File: src/rtl/add_job_sequencer_if.sv
// Handshake and adder bus bundle for add_job_sequencer.
// The slave modport is the sequencer's view; the master modport is its environment.
interface add_job_sequencer_if;
  logic       in_valid;
  logic       in_ready;
  logic [7:0] in_a;
  logic [7:0] in_b;
  logic       in_cin;

  logic       add_start;
  logic [7:0] add_a;
  logic [7:0] add_b;
  logic       add_cin;
  logic [8:0] add_sum;

  logic       out_valid;
  logic       out_ready;
  logic [8:0] out_sum;

  logic       busy;
  logic [7:0] job_count;

  modport slave (
    input  in_valid, in_a, in_b, in_cin, add_sum, out_ready,
    output in_ready, add_start, add_a, add_b, add_cin, out_valid, out_sum, busy, job_count
  );

  modport master (
    output in_valid, in_a, in_b, in_cin, add_sum, out_ready,
    input  in_ready, add_start, add_a, add_b, add_cin, out_valid, out_sum, busy, job_count
  );
endinterface

File: src/rtl/add_job_sequencer.sv
// Buffers add jobs in a small FIFO and feeds them one at a time to an external
// multi-cycle serial adder, holding each result until downstream accepts it.
module add_job_sequencer #(
  parameter int unsigned FIFO_DEPTH = 4,
  parameter int unsigned ADD_CYCLES = 10
) (
  input logic                clk,
  input logic                rst,
  add_job_sequencer_if.slave bus
);

  localparam int unsigned PtrW = $clog2(FIFO_DEPTH);
  localparam int unsigned OccW = $clog2(FIFO_DEPTH + 1);
  localparam int unsigned CntW = (ADD_CYCLES > 1) ? $clog2(ADD_CYCLES) : 1;

  localparam logic [OccW-1:0] OccFull = OccW'(FIFO_DEPTH);
  localparam logic [CntW-1:0] CntLoad = CntW'(ADD_CYCLES - 1);

  typedef enum logic [2:0] {
    StIdle,
    StStart,
    StWait,
    StCapture,
    StOut
  } state_e;

  state_e          state_q;
  logic [16:0]     mem_q [FIFO_DEPTH];
  logic [PtrW-1:0] wr_ptr_q;
  logic [PtrW-1:0] rd_ptr_q;
  logic [OccW-1:0] occ_q;
  logic [CntW-1:0] wait_cnt_q;

  logic            add_start_q;
  logic [7:0]      add_a_q;
  logic [7:0]      add_b_q;
  logic            add_cin_q;
  logic            out_valid_q;
  logic [8:0]      out_sum_q;
  logic            busy_q;
  logic [7:0]      job_count_q;

  logic            in_ready;
  logic            push;
  logic            pop;
  logic [16:0]     head;

  // Ready comes from registered occupancy only, so a pop this cycle does not
  // make room for a push until the following cycle.
  assign in_ready = occ_q < OccFull;
  assign push     = bus.in_valid & in_ready;
  assign pop      = (state_q == StIdle) && (occ_q != '0);
  assign head     = mem_q[rd_ptr_q];

  always_ff @(posedge clk) begin
    if (push) begin
      mem_q[wr_ptr_q] <= {bus.in_cin, bus.in_b, bus.in_a};
    end
  end

  always_ff @(posedge clk or posedge rst) begin
    if (rst) begin
      wr_ptr_q <= '0;
      rd_ptr_q <= '0;
      occ_q    <= '0;
    end else begin
      if (push) begin
        wr_ptr_q <= wr_ptr_q + PtrW'(1);
      end
      if (pop) begin
        rd_ptr_q <= rd_ptr_q + PtrW'(1);
      end
      if (push && !pop) begin
        occ_q <= occ_q + OccW'(1);
      end else if (pop && !push) begin
        occ_q <= occ_q - OccW'(1);
      end
    end
  end

  always_ff @(posedge clk or posedge rst) begin
    if (rst) begin
      state_q     <= StIdle;
      wait_cnt_q  <= '0;
      add_start_q <= 1'b0;
      add_a_q     <= '0;
      add_b_q     <= '0;
      add_cin_q   <= 1'b0;
      out_valid_q <= 1'b0;
      out_sum_q   <= '0;
      busy_q      <= 1'b0;
      job_count_q <= '0;
    end else begin
      add_start_q <= 1'b0;
      unique case (state_q)
        StIdle: begin
          if (pop) begin
            {add_cin_q, add_b_q, add_a_q} <= head;
            add_start_q <= 1'b1;
            busy_q      <= 1'b1;
            state_q     <= StStart;
          end
        end
        StStart: begin
          wait_cnt_q <= CntLoad;
          state_q    <= StWait;
        end
        StWait: begin
          if (wait_cnt_q == '0) begin
            state_q <= StCapture;
          end else begin
            wait_cnt_q <= wait_cnt_q - CntW'(1);
          end
        end
        StCapture: begin
          out_sum_q   <= bus.add_sum;
          out_valid_q <= 1'b1;
          state_q     <= StOut;
        end
        StOut: begin
          if (bus.out_ready) begin
            out_valid_q <= 1'b0;
            busy_q      <= 1'b0;
            job_count_q <= job_count_q + 8'd1;
            state_q     <= StIdle;
          end
        end
        default: state_q <= StIdle;
      endcase
    end
  end

  assign bus.in_ready  = in_ready;
  assign bus.add_start = add_start_q;
  assign bus.add_a     = add_a_q;
  assign bus.add_b     = add_b_q;
  assign bus.add_cin   = add_cin_q;
  assign bus.out_valid = out_valid_q;
  assign bus.out_sum   = out_sum_q;
  assign bus.busy      = busy_q;
  assign bus.job_count = job_count_q;

  // Registered outputs must always agree with the state they decode.
  a_start_only_in_start: assert property (@(posedge clk) disable iff (rst)
    add_start_q |-> (state_q == StStart));
  a_out_valid_in_out: assert property (@(posedge clk) disable iff (rst)
    out_valid_q == (state_q == StOut));
  a_busy_not_idle: assert property (@(posedge clk) disable iff (rst)
    busy_q == (state_q != StIdle));
  a_occ_bounded: assert property (@(posedge clk) disable iff (rst)
    occ_q <= OccFull);
  a_ops_stable: assert property (@(posedge clk) disable iff (rst)
    !pop |=> $stable({add_cin_q, add_b_q, add_a_q}));

endmodule

File: src/flat_wrapper.sv
// flat-port wrapper written by rule: the top's interface ports become plain ports
module add_job_sequencer_flat 
#(
  parameter int unsigned FIFO_DEPTH = 4,
  parameter int unsigned ADD_CYCLES = 10
)
  (clk, rst, bus_in_valid, bus_in_a, bus_in_b, bus_in_cin, bus_add_sum, bus_out_ready, bus_in_ready, bus_add_start, bus_add_a, bus_add_b, bus_add_cin, bus_out_valid, bus_out_sum, bus_busy, bus_job_count);
  add_job_sequencer_if bus_i ();
  input logic clk;
  input logic rst;
  input wire logic [$bits(bus_i.in_valid)-1:0] bus_in_valid;
  input wire logic [$bits(bus_i.in_a)-1:0] bus_in_a;
  input wire logic [$bits(bus_i.in_b)-1:0] bus_in_b;
  input wire logic [$bits(bus_i.in_cin)-1:0] bus_in_cin;
  input wire logic [$bits(bus_i.add_sum)-1:0] bus_add_sum;
  input wire logic [$bits(bus_i.out_ready)-1:0] bus_out_ready;
  output wire logic [$bits(bus_i.in_ready)-1:0] bus_in_ready;
  output wire logic [$bits(bus_i.add_start)-1:0] bus_add_start;
  output wire logic [$bits(bus_i.add_a)-1:0] bus_add_a;
  output wire logic [$bits(bus_i.add_b)-1:0] bus_add_b;
  output wire logic [$bits(bus_i.add_cin)-1:0] bus_add_cin;
  output wire logic [$bits(bus_i.out_valid)-1:0] bus_out_valid;
  output wire logic [$bits(bus_i.out_sum)-1:0] bus_out_sum;
  output wire logic [$bits(bus_i.busy)-1:0] bus_busy;
  output wire logic [$bits(bus_i.job_count)-1:0] bus_job_count;
  assign bus_i.in_valid = bus_in_valid;
  assign bus_i.in_a = bus_in_a;
  assign bus_i.in_b = bus_in_b;
  assign bus_i.in_cin = bus_in_cin;
  assign bus_i.add_sum = bus_add_sum;
  assign bus_i.out_ready = bus_out_ready;
  assign bus_in_ready = bus_i.in_ready;
  assign bus_add_start = bus_i.add_start;
  assign bus_add_a = bus_i.add_a;
  assign bus_add_b = bus_i.add_b;
  assign bus_add_cin = bus_i.add_cin;
  assign bus_out_valid = bus_i.out_valid;
  assign bus_out_sum = bus_i.out_sum;
  assign bus_busy = bus_i.busy;
  assign bus_job_count = bus_i.job_count;
  add_job_sequencer #(.FIFO_DEPTH(FIFO_DEPTH), .ADD_CYCLES(ADD_CYCLES)) u_core (.clk(clk), .rst(rst), .bus(bus_i));
endmodule
File: config.mk
export PLATFORM = asap7
export DESIGN_NAME = add_job_sequencer_flat
export DESIGN_NICKNAME = d
export VERILOG_FILES = /design/src/rtl/add_job_sequencer_if.sv /design/src/rtl/add_job_sequencer.sv /design/src/flat_wrapper.sv
export SDC_FILE = /design/constraint.sdc
export NUM_CORES = 1
export LEC_CHECK = 0
export BUFFER_PORTS_ARGS = -buffer_cell BUFx4_ASAP7_75t_R
export CORE_UTILIZATION = 50
export CORNER = WC
export CTS_CLUSTER_SIZE = 10
export DETAILED_ROUTE_END_ITERATION = 6
export GPL_TIMING_DRIVEN = 0
export PLACE_DENSITY = 0.73
export SLEW_MARGIN = 30
export SYNTH_ARGS = -nofsm -noshare
export SYNTH_HDL_FRONTEND = slang
export SYNTH_SLANG_ARGS = --single-unit
File: constraint.sdc
# times in ps, capacitances in fF
create_clock -name clk -period 510 [get_ports clk]
set_input_delay 25.5 -clock clk [delete_from_list [all_inputs] [get_ports clk]]
set_output_delay 25.5 -clock clk [all_outputs]
set_load 0.5 [all_outputs]
==> metrics.csv, run 1 <==
stage,metric,value,unit
detailed_routing,M4 wire len,153,um
detailed_routing,Routed WL,1611,um
floorplanning,core area,150.9,um2
yosys,"Async S/R FF share, synth",0.4286,
critical_path,Worst setup EP type,register,
global_routing,busiest grt layer,M2,
layout,multi-input logic area,31.96,um2
floorplanning,Die Height,14.47,um
floorplanning,Die X-Extent,14.47,um
run_status,status,"finished, final reports clean",
cts,Worst-Skew Late Latency,123,ps
critical_path,r2r setup slk,68,ps
critical_path,Reg2Reg Depth,5,
pwr,Comb pwr share,0.426,
sta,Setup TNS Final,0,ps
pwr,Clock Power Share,0.194,
yosys,predominant post-synthesis flop cell,DFFHQNx1,
sta,Max Clock Freq,2265,MHz
pwr,Max IR drop VDD,3.137,mV
pwr,Final Power,0.001252,W
global_routing,vias in the first global route,5244,
cts,CTS sink count,119,
critical_path,crit path DAT,530,ps
layout,post-route cell area,100.3,um2
yosys,Yosys top cell by area,DFFHQNx1,
hold_path,hold path startpoint,bus_in_a[0],
detailed_routing,DRC errors left,0,
layout,sequential standard cell area,39.16,um2
floorplanning,Initial Utilization,0.5156,
yosys,area share of the largest cell type after synthesis,0.2549,
layout,Synth-to-Final Area Change,28.97,%
pwr,Pwr Density,12480,mW/mm2
global_routing,grt ovf,0,
cts,clock slew at reported path FFs,22,ps
yosys,count of cell types in the netlist,28,
cts,# resized after CTS,0,
sta,minimum clock period,441.6,ps
detailed_routing,DRT M2 WL,604,um
yosys,register area share after synthesis,0.5034,
sta,# setup viols final,0,
sta,setup repair after global routing missed its margin,no,
critical_path,RR Startpoint,u_core.occ_q[2]$_DFFE_PP0P_,
hold_path,Worst Hold Path EP,u_core.mem_q[1][0]$_DFFE_PP_,
cts,CTS buffer count,17,
critical_path,"Req. time, crit path",598,ps
yosys,cell count after synthesis,570,
sta,clock skew,8.599,ps
global_routing,first-pass GRT wire length,2549,um
placed_design,placed cell area,90.00,um2
pwr,Switching Share,0.3095,
placed_design,port buffer count,67,
layout,final net count,808,
pwr,leakage,1056,nW
detailed_routing,drt wl/cell,1.831,um
cts,htree depth,4,
critical_path,startpoint types,register,
global_routing,GRT Overall Usage,0.09606,
global_routing,M3 Usage GRT,0.1979,
sta,Final Cycle Share,0.8658,
layout,ant diodes,0,
pwr,Sw Pwr,0.0003875,W
global_routing,grt M4 use,0.02697,
sta,fin. max-slew vios,0,
sta,slew at the pin with the worst max-slew slack,106.6,ps
placed_design,dpl ws,78.01,ps
yosys,Syn. warnings,1,
run,Max Cap Viol,0,
critical_path,CP Launch Point,u_core.occ_q[2]$_DFFE_PP0P_,
placed_design,GP Congestion,0.5614,
placed_design,DP HPWL,1089,um
floorplanning,Rows,45,
floorplanning,io pins,68,
yosys,Mapped Area,77.80,um2
cts,CTS tree,done,
yosys,Avg Inst Size Synth,0.1365,um2
detailed_routing,DRT antenna net count,0,
sta,Max transition margin,0.6669,
hold_path,worst hold path depth,4,
detailed_routing,via count,5646,
cts,Max Buffers Root-to-Sink,2,
critical_path,r2r endpoint,u_core.wr_ptr_q[1]$_DFFE_PP0P_,
floorplanning,Die Area,209.5,um2
detailed_routing,Avg Vias per Cell,6.416,
hold_path,Worst Hold Class,input pin to register,
global_routing,largest net degree at the start of global routing,23,
sta,Final Hold Viols,0,
critical_path,critical path type,register to register,
layout,share of post-route cells with drive strength above 1,0.4076,
detailed_routing,WL M3,811,um
pwr,Reg power frac,0.380,
cts,CTS Root Cell,BUFx4,
critical_path,Max Fanout on Critical Path,10,
sta,final worst-path setup slack,68.43,ps
pwr,P_int,0.0008635,W
global_routing,Global Route M2 Usage,0.2128,
detailed_routing,first-pass iteration count of the detailed router,4,
yosys,Seq cells post-synth,119,
layout,fillers,759,
yosys,synth top area cells,"DFFHQNx1 (25%), DFFASRHQNx1 (25%), NAND2x1 (9.6%)",
sta,worst hold margin,5.556,ps
detailed_routing,initial DRC count,83,
-- worst max-delay path, cell delays in order (launching register included) --
cell and delay (ps):
DFFASRHQNx1 131, NAND2x1 67, OR3x1 40, BUFx2 50, BUFx2 72, AND2x2 45
-- per-layer routing --
layer | up-vias | share of wire
M1 | 2183 | -
M2 | 3090 | 0.37
M3 | 321 | 0.50
M4 | 52 | 0.095
M5 | 0 | 0.026
M6 | 0 | 0
M7 | - | 0
-- cell usage in the layout, fill, tap and decap left out --
cell / instances
INVx1: 88
DFFHQNx1: 68
FAx1: 1
AND4x1: 3
INVx6: 1
AO21x1: 36
AO32x1: 1
OR5x2: 1
BUFx10: 20
AOI21x1: 4
OR3x1: 25
AND2x2: 6
OR2x2: 1
BUFx3: 13
DFFASRHQNx1: 51
BUFx12f: 2
NAND3x1: 1
INVx3: 4
INVx4: 3
OA21x2: 61
XNOR2x1: 2
NAND2x1: 85
INVx5: 1
XNOR2x2: 10
OR4x1: 1
OA211x2: 35
BUFx2: 92
OR5x1: 1
OR2x4: 1
BUFx4: 68
OAI21x1: 2
NOR2x1: 37
TIEHIx1: 51
BUFx8: 2
XOR2x2: 1
AND3x1: 11
-- cell type report --
type,instances,share of cell area
plain buffers,35,0.02732
clock buffers,24,0.04592
clock inverters,8,0.006975
inverters,89,0.03909
multi-input cells,326,0.3185
flip-flops and latches,119,0.3903
well taps,90,0.02616
tie cells,51,0.02223
repair buffers,138,0.1235
-- logic make-up (layout without fill, tap and decap cells) --
group / after synthesis / in the layout / synth area share
XOR/XNOR: 13 / 13 / 0.02717
flip-flops: 119 / 119 / 0.5034
adder cells (fa/ha/maj): 1 / 1 / 0.002624
AO/OA/AOI/OAI: 139 / 139 / 0.1835
AND/OR/NAND/NOR: 173 / 173 / 0.1975
other: 1 / 51 / 0.0005622
buffers and inverters: 124 / 294 / 0.08527
-- synth_stat cells (2+ instances only) --
cell type / number
AND2x2: 6
AND3x1: 11
AND4x1: 3
AO21x1: 36
AOI21x1: 4
BUFx2: 22
BUFx3: 13
DFFASRHQNx1: 51
DFFHQNx1: 68
INVx1: 89
NAND2x1: 85
NOR2x1: 37
OA211x2: 35
OA21x2: 61
OAI21x1: 2
OR3x1: 25
XNOR2x1: 2
XNOR2x2: 10
-- repair_timing --
item	CTS	global route
hold buffers	62	7
setup buffers	0	0
endpoints found under the hold margin	113	7
-- stage by stage --
| step | cells | util |
|---|---|---|
| 6_report | 880 | 0.6649 |
| 5_1_grt | 880 | 0.6649 |
| 4_1_cts | 873 | 0.6615 |
| 3_5_place_dp | 779 | 0.5964 |
| 3_3_place_gp | 777 | 0.5928 |
| 2_1_floorplan | 620 | - |
-- sequential cells by signal (all words and copies together), names as in the netlist --
name and cells:
u_core.bus.add_cin 1, u_core.mem_q 68, u_core.bus.add_start 1, u_core.bus.job_count 8, u_core.wait_cnt_q 4, u_core.bus.out_sum 9
u_core.occ_q 3, u_core.state_q 3, u_core.wr_ptr_q 2, u_core.bus.busy 1, u_core.rd_ptr_q 2, u_core.bus.add_a 8
u_core.bus.out_valid 1, u_core.bus.add_b 8
-- power by group through the flow --
stage | Combinational, W | Clock (W) | Sequential, W
after global placement | 0.000513 | 0 | 0.000479
after floorplan | 0.000414 | 0 | 0.000473
final | 0.000534 | 0.000243 | 0.000476
after CTS | 0.000532 | 0.000244 | 0.000476
after detailed placement | 0.000521 | 0 | 0.000481
after global routing | 0.000559 | 0.000252 | 0.000482
-- worst max path at each step --
stage | to | slack (ps)
after global routing | u_core.wr_ptr_q[1]$_DFFE_PP0P_ | 59
after CTS | u_core.wr_ptr_q[1]$_DFFE_PP0P_ | 72
after floorplan | u_core.occ_q[1]$_DFFE_PP0P_ | 108
final | u_core.wr_ptr_q[1]$_DFFE_PP0P_ | 68
after global placement | u_core.wr_ptr_q[1]$_DFFE_PP0P_ | 80
after detailed placement | u_core.mem_q[3][11]$_DFFE_PP_ | 78
Power figures use the tool's default switching activity.
==> run 2: changes to the inputs <==
Settings changed: CTS_BUF_LIST set to BUFx8_ASAP7_75t_R BUFx16f_ASAP7_75t_R.
==> metrics.csv, run 2 (synthesized netlist as in run 1, its figures left out) <==
stage,metric,value,unit,change
critical_path,"Req. time, crit path",585,ps,-13 ps
layout,Biggest register,u_core.mem_q,,
critical_path,critical path type,register to register,,
floorplanning,io pins,68,,unchanged
cts,Max Buffers Root-to-Sink,2,,unchanged
placed_design,GP Congestion,0.5614,,unchanged
pwr,Switching Share,0.3068,,-0.002668
layout,final net count,797,,-1.4%
detailed_routing,Routed WL,1608,um,-0.19%
layout,max FFs per register,68,,unchanged
layout,"commonest non-fill, non-tap cells in the layout","INVx1 (89), NAND2x1 (85), BUFx2 (80)",,
placed_design,port buffer count,67,,unchanged
hold_path,hold path startpoint,bus_out_ready,,
hold_path,Worst Hold Class,input pin to register,,
critical_path,r2r setup slk,63,ps,-5 ps
global_routing,vias in the first global route,5219,,-0.48%
critical_path,crit path buf inv count,2,,unchanged
critical_path,Worst path most repeated cell,BUFx2,,
floorplanning,core area,150.9,um2,unchanged
detailed_routing,initial DRC count,90,,+8.4%
floorplanning,Rows,45,,unchanged
floorplanning,Die Area,209.5,um2,unchanged
cts,CTS tree,done,,
critical_path,RR Startpoint,u_core.occ_q[2]$_DFFE_PP0P_,,
pwr,Sw Pwr,0.0004005,W,+3.3%
sta,final worst-path setup slack,63.33,ps,-5.103 ps
sta,minimum clock period,446.7,ps,+5.104 ps
sta,Max transition margin,0.6681,,+0.001194
critical_path,crit path DAT,522,ps,-8 ps
global_routing,largest net degree at the start of global routing,23,,unchanged
cts,Setup Buffers After CTS,0,,unchanged
detailed_routing,Avg Vias per Cell,6.398,,-0.28%
run,Max Cap Viol,0,,unchanged
cts,CTS Root Cell,BUFx8,,
layout,Synth-to-Final Area Change,29.65,%,
sta,slew at the pin with the worst max-slew slack,106.2,ps,-0.3823 ps
pwr,leakage,1077,nW,+2.0%
detailed_routing,DRT antenna net count,0,,unchanged
layout,post-route cell area,100.9,um2,+0.52%
sta,setup repair after global routing missed its margin,no,,
critical_path,"delay-heaviest family, CP",simple AND/OR/NAND/NOR gates,,
pwr,Pwr Density,12940,mW/mm2,+3.7%
cts,clock slew at reported path FFs,17,ps,-4 ps
sta,# setup viols final,0,,unchanged
critical_path,Worst setup EP type,register,,
hold_path,worst hold path depth,5,,+1
cts,CTS sink count,119,,unchanged
layout,"commonest non-fill, non-tap cell in the layout",INVx1,,
global_routing,first-pass GRT wire length,2562,um,+0.51%
global_routing,GRT Overall Usage,0.09726,,+0.001200
critical_path,Max Fanout on Critical Path,10,,unchanged
detailed_routing,drt wl/cell,1.850,um,+1.1%
sta,clock skew,8.867,ps,+0.2678 ps
placed_design,DP HPWL,1089,um,unchanged
floorplanning,Die Height,14.47,um,unchanged
floorplanning,Initial Utilization,0.5156,,unchanged
run_status,status,"finished, final reports clean",,
cts,# resized after CTS,0,,unchanged
placed_design,placed cell area,90.00,um2,unchanged
hold_path,Worst Hold Path EP,u_core.state_q[2]$_DFFE_PP0P_,,
detailed_routing,DRC errors left,0,,unchanged
detailed_routing,via count,5560,,-1.5%
critical_path,critical path's slowest cell,DFFASRHQNx1,,
placed_design,dpl ws,78.01,ps,unchanged
critical_path,worst path cell trace,NAND2x1 > OR3x1 > BUFx2 > BUFx2 > AND2x2,,
layout,share of post-route cells with drive strength above 1,0.3979,,-0.009649
detailed_routing,first-pass iteration count of the detailed router,4,,unchanged
pwr,Max IR drop VDD,3.675,mV,+17%
sta,Max Clock Freq,2239,MHz,-1.1%
critical_path,startpoint types,register,,
global_routing,grt ovf,0,,unchanged
sta,Final Cycle Share,0.8758,,+0.01001
critical_path,r2r endpoint,u_core.wr_ptr_q[1]$_DFFE_PP0P_,,
sta,Final Hold Viols,0,,unchanged
sta,worst hold margin,3.573,ps,-1.983 ps
layout,ant diodes,0,,unchanged
layout,fillers,769,,+1.3%
critical_path,Worst path max stage delay,130,ps,-2 ps
pwr,Comb pwr share,0.406,,-0.020
sta,fin. max-slew vios,0,,unchanged
pwr,P_int,0.0009036,W,+4.6%
pwr,Clock Power Share,0.228,,+0.034
floorplanning,Die X-Extent,14.47,um,unchanged
sta,Setup TNS Final,0,ps,unchanged
cts,CTS buffer count,17,,unchanged
cts,htree depth,4,,unchanged
cts,Worst-Skew Late Latency,112,ps,-11 ps
critical_path,Reg2Reg Depth,5,,unchanged
pwr,Reg power frac,0.365,,-0.015
-- run 2: cell types whose count changed in the layout (fill, tap and decap cells not counted) --
cell,change
BUFx10,-20
BUFx8,+1
INVx1,+1
BUFx16f,+16
INVx2,+4
BUFx4,-1
BUFx2,-12
-- run 2: final cells by class --
class / count / area, um2 / share of cell area
timing repair buffer: 127 / 11.59 / 0.1149
tie: 51 / 2.231 / 0.02212
clock inverter: 13 / 0.9769 / 0.009685
inverter: 89 / 3.922 / 0.03888
clock buffer: 19 / 5.657 / 0.05609
buffer: 35 / 2.741 / 0.02718
sequential: 119 / 39.16 / 0.3883
tap: 90 / 2.624 / 0.02602
multi-input combinational: 326 / 31.96 / 0.3169
-- run 2: worst min-delay path, stage by stage --
cell,delay (ps)
BUFx2,19
BUFx4,33
BUFx2,26
OR3x1,22
NAND2x1,11
-- run 2: layer usage --
metal,wire [um],part of all wire,GRT usage,vias up
M6,0,0,0,0
M1,-,-,-,2161
M5,42,0.026,0.03006,0
M2,608,0.38,0.2147,3047
M3,804,0.50,0.1986,305
M4,153,0.095,0.03169,47
M7,0,0,0,-
-- run 2: worst max path at each step --
stage	from	endpoint	slack (ps)	cells after the start
after floorplan	u_core.state_q[0]$_DFFE_PP0P_	u_core.occ_q[1]$_DFFE_PP0P_	108	6
after global placement	u_core.occ_q[2]$_DFFE_PP0P_	u_core.wr_ptr_q[1]$_DFFE_PP0P_	80	5
after detailed placement	u_core.occ_q[2]$_DFFE_PP0P_	u_core.mem_q[3][11]$_DFFE_PP_	78	5
after CTS	u_core.occ_q[2]$_DFFE_PP0P_	u_core.wr_ptr_q[1]$_DFFE_PP0P_	70	5
after global routing	u_core.occ_q[2]$_DFFE_PP0P_	u_core.wr_ptr_q[1]$_DFFE_PP0P_	53	5
final	u_core.occ_q[2]$_DFFE_PP0P_	u_core.wr_ptr_q[1]$_DFFE_PP0P_	63	5
-- run 2: stage by stage --
| stage | utilization | power (W) | cells |
|---|---|---|---|
| after detailed placement | 0.5964 | 0.001002 | 779 |
| after CTS | 0.6684 | 0.001306 | 869 |
| final | 0.6684 | 0.001305 | 869 |
| after floorplan | - | 0.0008867 | 620 |
| after global routing | 0.6684 | 0.001347 | 869 |
| after global placement | 0.5928 | 0.0009925 | 777 |
-- run 2: power by group through the flow --
| stage | sequential (W) | combinational, W | clock [W] |
|---|---|---|---|
| 6_report | 0.000477 | 0.000530 | 0.000298 |
| 5_1_grt | 0.000483 | 0.000555 | 0.000309 |
| 4_1_cts | 0.000477 | 0.000530 | 0.000299 |
| 3_5_place_dp | 0.000481 | 0.000521 | 0 |
| 3_3_place_gp | 0.000479 | 0.000513 | 0 |
| 2_1_floorplan | 0.000473 | 0.000414 | 0 |
-- run 2: timing repair --
item | CTS | global route
hold buffers | 58 | 0
setup endpoints to repair | 0 | 0
hold endpoints to repair | 108 | 0
==> run 3: changes to the inputs <==
==> constraint.sdc (replaced) <==
# times in ps, capacitances in fF
create_clock -name clk -period 510 [get_ports clk]
set_input_delay 51 -clock clk [delete_from_list [all_inputs] [get_ports clk]]
set_output_delay 51 -clock clk [all_outputs]
set_load 0.5 [all_outputs]
==> metrics.csv, run 3 (synthesized netlist as in run 1, its figures left out) <==
stage,metric,value,unit,change
run,Max Cap Viol,0,,unchanged
pwr,Pwr Density,13180,mW/mm2,+1.8%
floorplanning,Initial Utilization,0.5156,,unchanged
hold_path,Worst Hold Class,input pin to register,,
cts,Worst-Skew Late Latency,113,ps,about the same
layout,share of post-route cells with drive strength above 1,0.3747,,-0.02328
placed_design,DP HPWL,1089,um,unchanged
layout,final net count,768,,-3.6%
run_status,status,"finished, final reports clean",,
sta,clock skew,9.436,ps,+0.5688 ps
detailed_routing,Routed WL,1579,um,-1.8%
critical_path,"Req. time, crit path",585,ps,about the same
layout,max FFs per register,68,,unchanged
critical_path,critical path type,register to register,,
floorplanning,io pins,68,,unchanged
critical_path,Reg2Reg Depth,5,,unchanged
layout,"commonest non-fill, non-tap cells in the layout","INVx1 (89), NAND2x1 (85), DFFHQNx1 (68)",,
critical_path,worst path cell trace,NAND2x1 > OR3x1 > BUFx2 > BUFx2 > AND2x2,,
sta,final worst-path setup slack,67.65,ps,+4.326 ps
sta,minimum clock period,442.3,ps,-4.326 ps
cts,CTS Root Cell,BUFx8,,
hold_path,hold path startpoint,bus_out_ready,,
sta,# setup viols final,0,,unchanged
cts,clock slew at reported path FFs,18,ps,about the same
critical_path,RR Startpoint,u_core.occ_q[2]$_DFFE_PP0P_,,
detailed_routing,Avg Vias per Cell,6.448,,+0.77%
critical_path,CP Launch Point,u_core.occ_q[2]$_DFFE_PP0P_,,
cts,CTS buffer count,17,,unchanged
detailed_routing,DRC errors left,0,,unchanged
placed_design,port buffer count,67,,unchanged
layout,"commonest non-fill, non-tap cell in the layout",INVx1,,
sta,Max Clock Freq,2261,MHz,+0.98%
layout,fillers,765,,-0.52%
detailed_routing,via count,5416,,-2.6%
sta,slew at the pin with the worst max-slew slack,101.7,ps,-4.535 ps
pwr,leakage,1050,nW,-2.5%
sta,fin. max-slew vios,0,,unchanged
global_routing,first-pass GRT wire length,2505,um,-2.2%
floorplanning,Rows,45,,unchanged
layout,ant diodes,0,,unchanged
sta,setup repair after global routing missed its margin,no,,
placed_design,GP Congestion,0.5614,,unchanged
floorplanning,Die Area,209.5,um2,unchanged
critical_path,Worst path max stage delay,127,ps,-2 ps
floorplanning,Die X-Extent,14.47,um,unchanged
hold_path,worst hold path depth,4,,-1
detailed_routing,DRT antenna net count,0,,unchanged
detailed_routing,initial DRC count,78,,-13%
placed_design,dpl ws,78.01,ps,unchanged
global_routing,largest net degree at the start of global routing,23,,unchanged
detailed_routing,drt wl/cell,1.880,um,+1.6%
sta,Setup TNS Final,0,ps,unchanged
sta,Max transition margin,0.6823,,+0.01417
cts,Setup Buffers After CTS,0,,unchanged
global_routing,vias in the first global route,5051,,-3.2%
critical_path,crit path DAT,517,ps,-5 ps
critical_path,Worst setup EP type,register,,
cts,Max Buffers Root-to-Sink,2,,unchanged
layout,Synth-to-Final Area Change,26.93,%,
critical_path,Worst path most repeated cell,BUFx2,,
cts,CTS sink count,119,,unchanged
floorplanning,core area,150.9,um2,unchanged
sta,Final Cycle Share,0.8673,,-0.008483
global_routing,grt ovf,0,,unchanged
global_routing,GRT Overall Usage,0.09542,,-0.001839
detailed_routing,first-pass iteration count of the detailed router,4,,unchanged
critical_path,Max Fanout on Critical Path,10,,unchanged
floorplanning,Die Height,14.47,um,unchanged
layout,Biggest register,u_core.mem_q,,
sta,Final Hold Viols,0,,unchanged
cts,CTS tree,done,,
critical_path,critical path's slowest cell,DFFASRHQNx1,,
pwr,Max IR drop VDD,3.624,mV,-1.4%
critical_path,startpoint types,register,,
cts,htree depth,4,,unchanged
run 3: changes by cell type in the layout (fill, tap and decap cells not counted), sizes merged:
cell  previous run  this run
BUF            181       152
run 3: layout make-up:
cell class,count,area [um2],share of cell area
flip-flops and latches,119,39.16,0.3966
multi-input cells,326,31.96,0.3236
repair buffers,98,9.477,0.09597
clock buffers,19,5.657,0.05729
inverters,89,3.922,0.03972
plain buffers,35,2.741,0.02776
well taps,90,2.624,0.02658
tie cells,51,2.231,0.02259
clock inverters,13,0.9769,0.009892
run 3: path summary, 6_finish.rpt:
| path | end | slack (ps) |
|---|---|---|
| worst min register to register | u_core.bus.out_valid$_DFFE_PP0P_ | 87 |
| max in group asynchronous | u_core.wr_ptr_q[1]$_DFFE_PP0P_ | 366 |
| min in group asynchronous | u_core.bus.out_sum[3]$_DFFE_PP0P_ | 18 |
| worst min-delay path | u_core.state_q[2]$_DFFE_PP0P_ | 5 |
| worst max register to register | u_core.wr_ptr_q[1]$_DFFE_PP0P_ | 68 |
| worst max-delay path | u_core.wr_ptr_q[1]$_DFFE_PP0P_ | 68 |
run 3: repair_timing:
item / in CTS / in global routing
endpoints found under the hold margin: 88 / 0
hold buffers: 29 / 0
resized for setup: 0 / 0
run 3: where the power goes:
part	internal [W]	leakage (nW)	switching (W)
Clock	0.000193	138	0.000104
Combinational	0.000308	557	0.000218
Sequential	0.000400	356	0.0000763
run 3: worst max-delay path, delay by kind of cell (launching register included):
kind / cells / cell delay [ps]
buf+inv: 2 / 122
flops: 1 / 127
simple gates: 3 / 153
run 3: through the flow:
step | hold slack, ps | power, W | std cells | instance area [um2] | utilization
2_1_floorplan | 61.55 | 0.0008867 | 620 | 79.99 | -
3_3_place_gp | 83.71 | 0.0009925 | 777 | 89.45 | 0.5928
3_5_place_dp | 79.72 | 0.001002 | 779 | 90.00 | 0.5964
4_1_cts | 5.860 | 0.001303 | 840 | 98.75 | 0.6544
5_1_grt | 3.635 | 0.001344 | 840 | 98.75 | 0.6544
6_report | 5.049 | 0.001301 | 840 | 98.75 | 0.6544
run 3: per-layer routing:
layer	wire, um	GRT usage
M2	599	0.2133
M3	790	0.1922
M4	147	0.03131
M5	41	0.02986
M6	0	0
M7	0	0
